## src/rtl/rog_pkg.sv

```systemverilog
// Shared types and constants for the random operand generator.
package rog_pkg;

  typedef enum logic [1:0] {
    IDLE = 2'd0,
    RUN  = 2'd1,
    DONE = 2'd2
  } state_t;

  localparam logic [15:0] LFSR_TAPS = 16'hB400;

  // One Galois step: shift right, fold the taps in when a one falls out.
  function automatic logic [15:0] lfsr_next(input logic [15:0] cur);
    lfsr_next = cur[0] ? ((cur >> 1) ^ LFSR_TAPS) : (cur >> 1);
  endfunction

endpackage

```

## src/rtl/lfsr16.sv

```systemverilog
// 16-bit Galois LFSR that advances only when step is high.
module lfsr16
  import rog_pkg::*;
#(
  parameter logic [15:0] SEED = 16'hACE1
) (
  input  logic        clk,
  input  logic        rst_n,
  input  logic        step,
  output logic [15:0] value
);

  if (SEED == 16'h0000) begin : g_seed_check
    $error("lfsr16: SEED must be non-zero");
  end

  logic [15:0] r_lfsr;

  always_ff @(posedge clk or negedge rst_n) begin
    if (!rst_n) begin
      r_lfsr <= SEED;
    end else if (step) begin
      r_lfsr <= lfsr_next(r_lfsr);
    end
  end

  assign value = r_lfsr;

endmodule

```

## src/rtl/rand_operand_gen.sv

```systemverilog
// Issues NUM_TXN pseudo-random (a, b, sel) operand sets per run over a
// valid/ready handshake, drawing one LFSR value per operand.
module rand_operand_gen
  import rog_pkg::*;
#(
  parameter int          WIDTH   = 2,
  parameter logic [15:0] SEED    = 16'hACE1,
  parameter int          NUM_TXN = 8
) (
  input  logic             clk,
  input  logic             rst_n,
  input  logic             start,
  input  logic             abort,
  output logic             out_valid,
  input  logic             out_ready,
  output logic [WIDTH-1:0] out_a,
  output logic [WIDTH-1:0] out_b,
  output logic             out_sel,
  output logic             busy,
  output logic             done,
  output logic [7:0]       txn_cnt
);

  if (WIDTH < 1 || WIDTH > 7) begin : g_width_check
    $error("rand_operand_gen: WIDTH must be in 1..7");
  end
  if (NUM_TXN < 1 || NUM_TXN > 255) begin : g_txn_check
    $error("rand_operand_gen: NUM_TXN must be in 1..255");
  end

  state_t           r_state;
  state_t           w_state_nxt;
  logic             w_xfer;
  logic             w_last;
  logic             w_load;
  logic [15:0]      w_lfsr;
  logic             r_valid;
  logic [WIDTH-1:0] r_a;
  logic [WIDTH-1:0] r_b;
  logic             r_sel;
  logic [7:0]       r_cnt;

  lfsr16 #(
    .SEED (SEED)
  ) u_lfsr (
    .clk   (clk),
    .rst_n (rst_n),
    .step  (w_load),
    .value (w_lfsr)
  );

  assign w_xfer = (r_state == RUN) && r_valid && out_ready;
  assign w_last = (r_cnt == 8'(NUM_TXN - 1));

  // Abort outranks completion; a coincident transfer is still counted below.
  always_comb begin
    w_state_nxt = r_state;
    w_load      = 1'b0;
    unique case (r_state)
      IDLE: begin
        if (start) begin
          w_state_nxt = RUN;
          w_load      = 1'b1;
        end
      end
      RUN: begin
        if (abort) begin
          w_state_nxt = IDLE;
        end else if (w_xfer && w_last) begin
          w_state_nxt = DONE;
        end else if (w_xfer) begin
          w_load = 1'b1;
        end
      end
      DONE: w_state_nxt = IDLE;
      default: w_state_nxt = IDLE;
    endcase
  end

  always_ff @(posedge clk or negedge rst_n) begin
    if (!rst_n) begin
      r_state <= IDLE;
    end else begin
      r_state <= w_state_nxt;
    end
  end

  always_ff @(posedge clk or negedge rst_n) begin
    if (!rst_n) begin
      r_valid <= 1'b0;
      r_a     <= '0;
      r_b     <= '0;
      r_sel   <= 1'b0;
      r_cnt   <= 8'd0;
    end else begin
      r_valid <= (w_state_nxt == RUN);
      if (w_load) begin
        r_a   <= w_lfsr[WIDTH-1:0];
        r_b   <= w_lfsr[2*WIDTH-1:WIDTH];
        r_sel <= w_lfsr[15];
      end
      if (r_state == IDLE && start) begin
        r_cnt <= 8'd0;
      end else if (w_xfer) begin
        r_cnt <= r_cnt + 8'd1;
      end
    end
  end

  assign out_valid = r_valid;
  assign out_a     = r_a;
  assign out_b     = r_b;
  assign out_sel   = r_sel;
  assign txn_cnt   = r_cnt;
  assign busy      = (r_state == RUN);
  assign done      = (r_state == DONE);

endmodule

```

## config.mk

```make
export PLATFORM = ihp-sg13g2
export DESIGN_NAME = rand_operand_gen
export DESIGN_NICKNAME = d
export VERILOG_FILES = /design/src/rtl/rog_pkg.sv /design/src/rtl/lfsr16.sv /design/src/rtl/rand_operand_gen.sv
export SDC_FILE = /design/constraint.sdc
export NUM_CORES = 1
export LEC_CHECK = 0
export BUFFER_PORTS_ARGS = -buffer_cell sg13g2_buf_2
export CAP_MARGIN = 20
export CORE_MARGIN = 25
export CORE_UTILIZATION = 51
export CTS_BUF_LIST = sg13g2_buf_8
export DETAILED_ROUTE_END_ITERATION = 10
export GPL_TIMING_DRIVEN = 0
export PLACE_DENSITY = 0.78
export SYNTH_ARGS = -nofsm -noshare
export SYNTH_HDL_FRONTEND = slang
export SYNTH_SLANG_ARGS = --single-unit
export TNS_END_PERCENT = 20
```

## constraint.sdc

```tcl
create_clock -name clk -period 1.15 [get_ports clk]
set_input_delay 0.23 -clock clk [delete_from_list [all_inputs] [get_ports clk]]
set_output_delay 0.23 -clock clk [all_outputs]
set_load 0.03 [all_outputs]
```

# Word level (Yosys, flattened, before mapping)
# Cells that the tools add are included.
# word_totals
regBits	32
input_bits	5
out_inout_bits	16
elab_cells	31
# op_classes
n_addsub	1
n_eq_ne	4
n_mux	12
n_bitwise	1
reduce_logical	6
# op_table
op	n
two-way mux 16 bit	1
two-way mux 8 bit	2
adder 8 x 1 -> 8 bit, second input constant	1
equality test 8 x 3 -> 1 bit, second input constant	1
two-way mux 2 bit	3
equality test 2 x 1 -> 1 bit, second input constant	2
logical AND 1 bit	4
two-way mux 1 bit	4
inverter 3 -> 4 bit	1
case mux 2 bit (2 select lines)	1
equality test 2 bit, second input constant	1
logical NOT 2 bit	1
case mux 1 bit (2 select lines)	1
nonzero test 2 bit	1

# Longest topological paths before layout
# depth
depth_word	8
ltp_mapped	6
mapped_depth_nobuf	5

# Hierarchy
# A second synthesis with hierarchy kept.
# hier_totals
cells_unflattened	146
area_unflattened_um2	2843.0
# by_module_without_submodules
module	instances	cells_per_inst	area_each_um2	seq_area_each_um2
rand_operand_gen	1	92	1574.7	734.8
lfsr16	1	54	1268.3	783.8

# Worst setup path before layout
# OpenSTA, ideal clock, no wires.
# synth_timing
kind	reg-to-reg
from	reg r_cnt[1], in the netlist txn_cnt[1]
to	reg r_a[1], in the netlist out_a[1]
setup_ps	122
arrival_time_ps	1119
t_required_ps	1028
setup_slack_ps	-91
path_stages_with_launch	7
n_path_buf	2
period_less_slack_ps	1241
path_cell_list	dfrbpq_1 > nand4_1 > nand3b_1 > a21oi_2 > buf_8 > buf_16 > mux2_1
# synth_between
elab_chain_cells	5
# synth_rtl
item	line	text
start, declared	rand_operand_gen.sv:41	logic [7:0] r_cnt;
start signal, assigned	rand_operand_gen.sv:105	r_cnt <= r_cnt + 8'd1;
equality test 8 x 3 -> 1 bit	rand_operand_gen.sv:53	assign w_last = (r_cnt == 8'(NUM_TXN - 1));
logical AND 1 bit	rand_operand_gen.sv:69	end else if (w_xfer && w_last) begin
two-way mux 1 bit	rand_operand_gen.sv:69	
two-way mux 1 bit	rand_operand_gen.sv:67	if (abort) begin
case mux 1 bit (2 select lines)	rand_operand_gen.sv:59	unique case (r_state)
end signal, assigned	rand_operand_gen.sv:98	r_a <= w_lfsr[WIDTH-1:0];
end, declared	rand_operand_gen.sv:38	logic [WIDTH-1:0] r_a;
# No other way between the ends.
# A chain may end at the register's enable or synchronous reset.

# Worst setup path in the final report
# layout_timing
from	reg r_cnt[4], in the netlist txn_cnt[4]
to	reg u_lfsr.r_lfsr[2], in the netlist u_lfsr.value[2]
# layout_between
elab_chain_cells	5
# layout_rtl
item	line	text
equality test 8 x 3 -> 1 bit	rand_operand_gen.sv:53	
logical AND 1 bit	rand_operand_gen.sv:69	
two-way mux 1 bit	rand_operand_gen.sv:69	
two-way mux 1 bit	rand_operand_gen.sv:67	
case mux 1 bit (2 select lines)	rand_operand_gen.sv:59	
end signal, assigned	lfsr16.sv:23	r_lfsr <= lfsr_next(r_lfsr);
end, declared	lfsr16.sv:17	logic [15:0] r_lfsr;
# No other way between the ends.

==> impl_metrics.ini <==
[run_status]
status = complete, but fails checks
violations = negative setup slack

[detailed_routing]
ant_nets = 0
wire_per_inst_um = 25.0
wirelength_mm = 3.85
routed-via-count = 883
viasPerCell = 5.73
drtIter0Drc = 54
first_pass_iters = 4
drc = 0

[global_routing]
overflow = 0
antenna_found_initial = 0
grt_pass1_vias = 904
grt_max_degree = 9
gr-usage-all-layers_pct = 4.15
grt_pass1_wl_mm = 6.09

[timing]
finClkSkew_ns = 0.000909
hold_violations = 0
drv_fanout = 0
timing.slew.headroom_pct = 90.6
fmax_mhz = 847
hold_ws_ns = 0.222
post-route-period-util_pct = 103
finalMaxSlewViolations = 0
tightest_slew_ns = 0.235
timing.final.ws_setup_ns = -0.0311
fin_crit_ns = 1.18
rsz0062_at_grt = yes
setup_viol = 14

[clock_network]
cts_tree = built
cts.sinks = 28
clk_pin_slew_worst_paths_ns = 0.03
cts_max_path_buffers = 2
hold_buffers = 0
cts_buffers = 5
clk-insertion-delay-late_ns = 0.15
cts_max_level = 2
cts_root_buffer = buf_8

[critical_path]
r2r_start = txn_cnt[4]$_DFFE_PN0P_
start_kind = register
crit_path_end_kind = register
critical_path_class = reg2reg
max_stage_delay_ns = 0.20
arrival_ns = 1.21
worst_path_most_repeated_cell = buf_16
r2r_end = u_lfsr.value[2]$_DFFE_PN0P_
required_ns = 1.18
slowest_stage = dfrbpq_2
cp_cell_sequence = nor4_2, nand3b_1, a21oi_2, buf_8, buf_16, buf_16, mux2_1
path_buf_inv = 3
cp_max_fo = 8
ff2ff_path_depth = 7
r2r_slack_ns = -0.03
path_delay_family = simple AND/OR/NAND/NOR gates

[power_and_ir_drop]
internal-power_w = 0.00254
vdd_ir_drop_max_uv = 9110
powerDensity_nw_per_um2 = 1130
p_sw_w = 0.000684
p_leak_nw = 111
p_seq_share_pct = 60.4
clkPwrFrac_pct = 17.5
power_w = 0.00322
p_comb_share_pct = 22.1
p_sw_share_pct = 21.2

[yosys]
yosys.area_share.xor_xnor_pct = 5.67
synth_compound_area_share_pct = 2.52
muxShareOfSynthArea_pct = 14.7
synthTopCellsByCount = dfrbpq_1, inv_1, mux2_1
ys_seq_area_share_pct = 59.6
synthesis.area_um2 = 2300
yosys_warnings = 1
synth-simple-area-share_pct = 10.9
synth_comb_area_leader = multiplexers
synth.most_common_cell = dfrbpq_1
syn-num-nets = 108
syn_inst = 103
avgSynthCellArea_um2 = 22.4
synth_top_area_share_pct = 59.6
synthTopCellsByArea = dfrbpq_1, mux2_1, mux2_2
yosys.area.top_type = dfrbpq_1
synth_top_flop_cell = dfrbpq_1
ys_ff_latch = 28
yosysUniqueCellTypes = 25

[min_path]
holdPathStages = 2
hold_end = r_state[1]$_DFF_PN0_
min-delay-start = abort
hold_class = in2reg

[floorplanning]
die_h_um = 117
die_area_um2 = 13700
die_w_um = 117
nWellTaps = 0
start_util_pct = 53.7
rows = 17
core_um2 = 4290
ios = 21

[run]
cap_violations = 0

[layout]
antenna_cells = 0
final_cells = 154
drive_above_1_share_pct = 30.5
final_util_pct = 66.7
area_growth_pct = 24.1
nNetsFinal = 158

[place]
gp_congestion = 0.528
dp.cells = 131
io_buffer_count = 20
dpl.hpwl_mm = 2.58
==> routing by layer <==
layer / GRT usage (%) / wire length (um)
Metal3: 5.83 / 1600
Metal2: 11.4 / 2180
Metal5: 0 / 0
Metal4: 0 / 72
==> logic make-up after synthesis <==
logic type,count (synthesis)
AND/OR/NAND/NOR,26
multiplexers,18
flip-flops,28
XOR/XNOR,9
buffers and inverters,17
AO/OA/AOI/OAI,5
==> power by group through the flow <==
stage               Clock [W]  Sequential (W)  Combinational, W
detailed placement          0         0.00197          0.000681
global route         0.000622         0.00198          0.000774
finish               0.000564         0.00195          0.000712
global placement            0         0.00196          0.000658
CTS                  0.000576         0.00195          0.000721
floorplan                   0         0.00200          0.000430
==> through the flow <==
stage	instance area, um2	TNS (ns)	setup WS [ns]
finish	2860	-0.248	-0.0311
CTS	2840	0	0.000654
global route	2860	-1.23	-0.0882
floorplan	2310	-0.286	-0.0292
global placement	2490	-2.77	-0.183
detailed placement	2550	-9.73	-0.728
==> what timing repair did <==
action	in CTS	in global routing
endpoints found under the setup margin	18	20
endpoints found under the hold margin	0	0
pin swaps	4	5
setup buffers	18	3
gates resized for setup	12	3
gates cloned	0	0
==> worst max path at each step <==
| stage | to | start | slack (ns) | depth (start not counted) |
|---|---|---|---|---|
| 4_1_cts | u_lfsr.value[14]$_DFFE_PN0P_ | txn_cnt[6]$_DFFE_PN0P_ | 0.0007 | 6 |
| 3_3_place_gp | u_lfsr.value[5]$_DFFE_PN1P_ | out_ready | -0.18 | 7 |
| 5_1_grt | u_lfsr.value[3]$_DFFE_PN0P_ | txn_cnt[4]$_DFFE_PN0P_ | -0.09 | 7 |
| 3_5_place_dp | u_lfsr.value[2]$_DFFE_PN0P_ | out_ready | -0.73 | 9 |
| 2_1_floorplan | out_a[1]$_DFFE_PN0P_ | txn_cnt[1]$_DFFE_PN0P_ | -0.03 | 6 |
| 6_report | u_lfsr.value[2]$_DFFE_PN0P_ | txn_cnt[4]$_DFFE_PN0P_ | -0.03 | 7 |
==> placed cells by master, fill, tap and decap left out, types with 3 or more instances in the layout <==
master | Yosys | final
dfrbpq_2 | 0 | 6
nor2_1 | 10 | 10
buf_2 | 0 | 23
xor2_1 | 5 | 5
buf_1 | 2 | 20
xnor2_1 | 4 | 4
buf_8 | 1 | 6
inv_1 | 13 | 16
mux2_2 | 6 | 6
mux2_1 | 12 | 12
nand3b_1 | 3 | 3
dfrbpq_1 | 28 | 22
==> flip-flops by register name (all words and copies together), names as in the netlist <==
name	flops
r_state	1
u_lfsr.value	16
out_a	2
txn_cnt	8
out_valid	1
==> layout make-up <==
cell class / instances / area, um2
flip-flops and latches: 28 / 1380
plain buffers: 3 / 59.9
fillers: 199 / 1430
multi-input cells: 58 / 787
clock inverters: 3 / 16.3
repair buffers: 44 / 423
clock buffers: 5 / 118
inverters: 13 / 70.8
(Power assumes the default switching activity.)
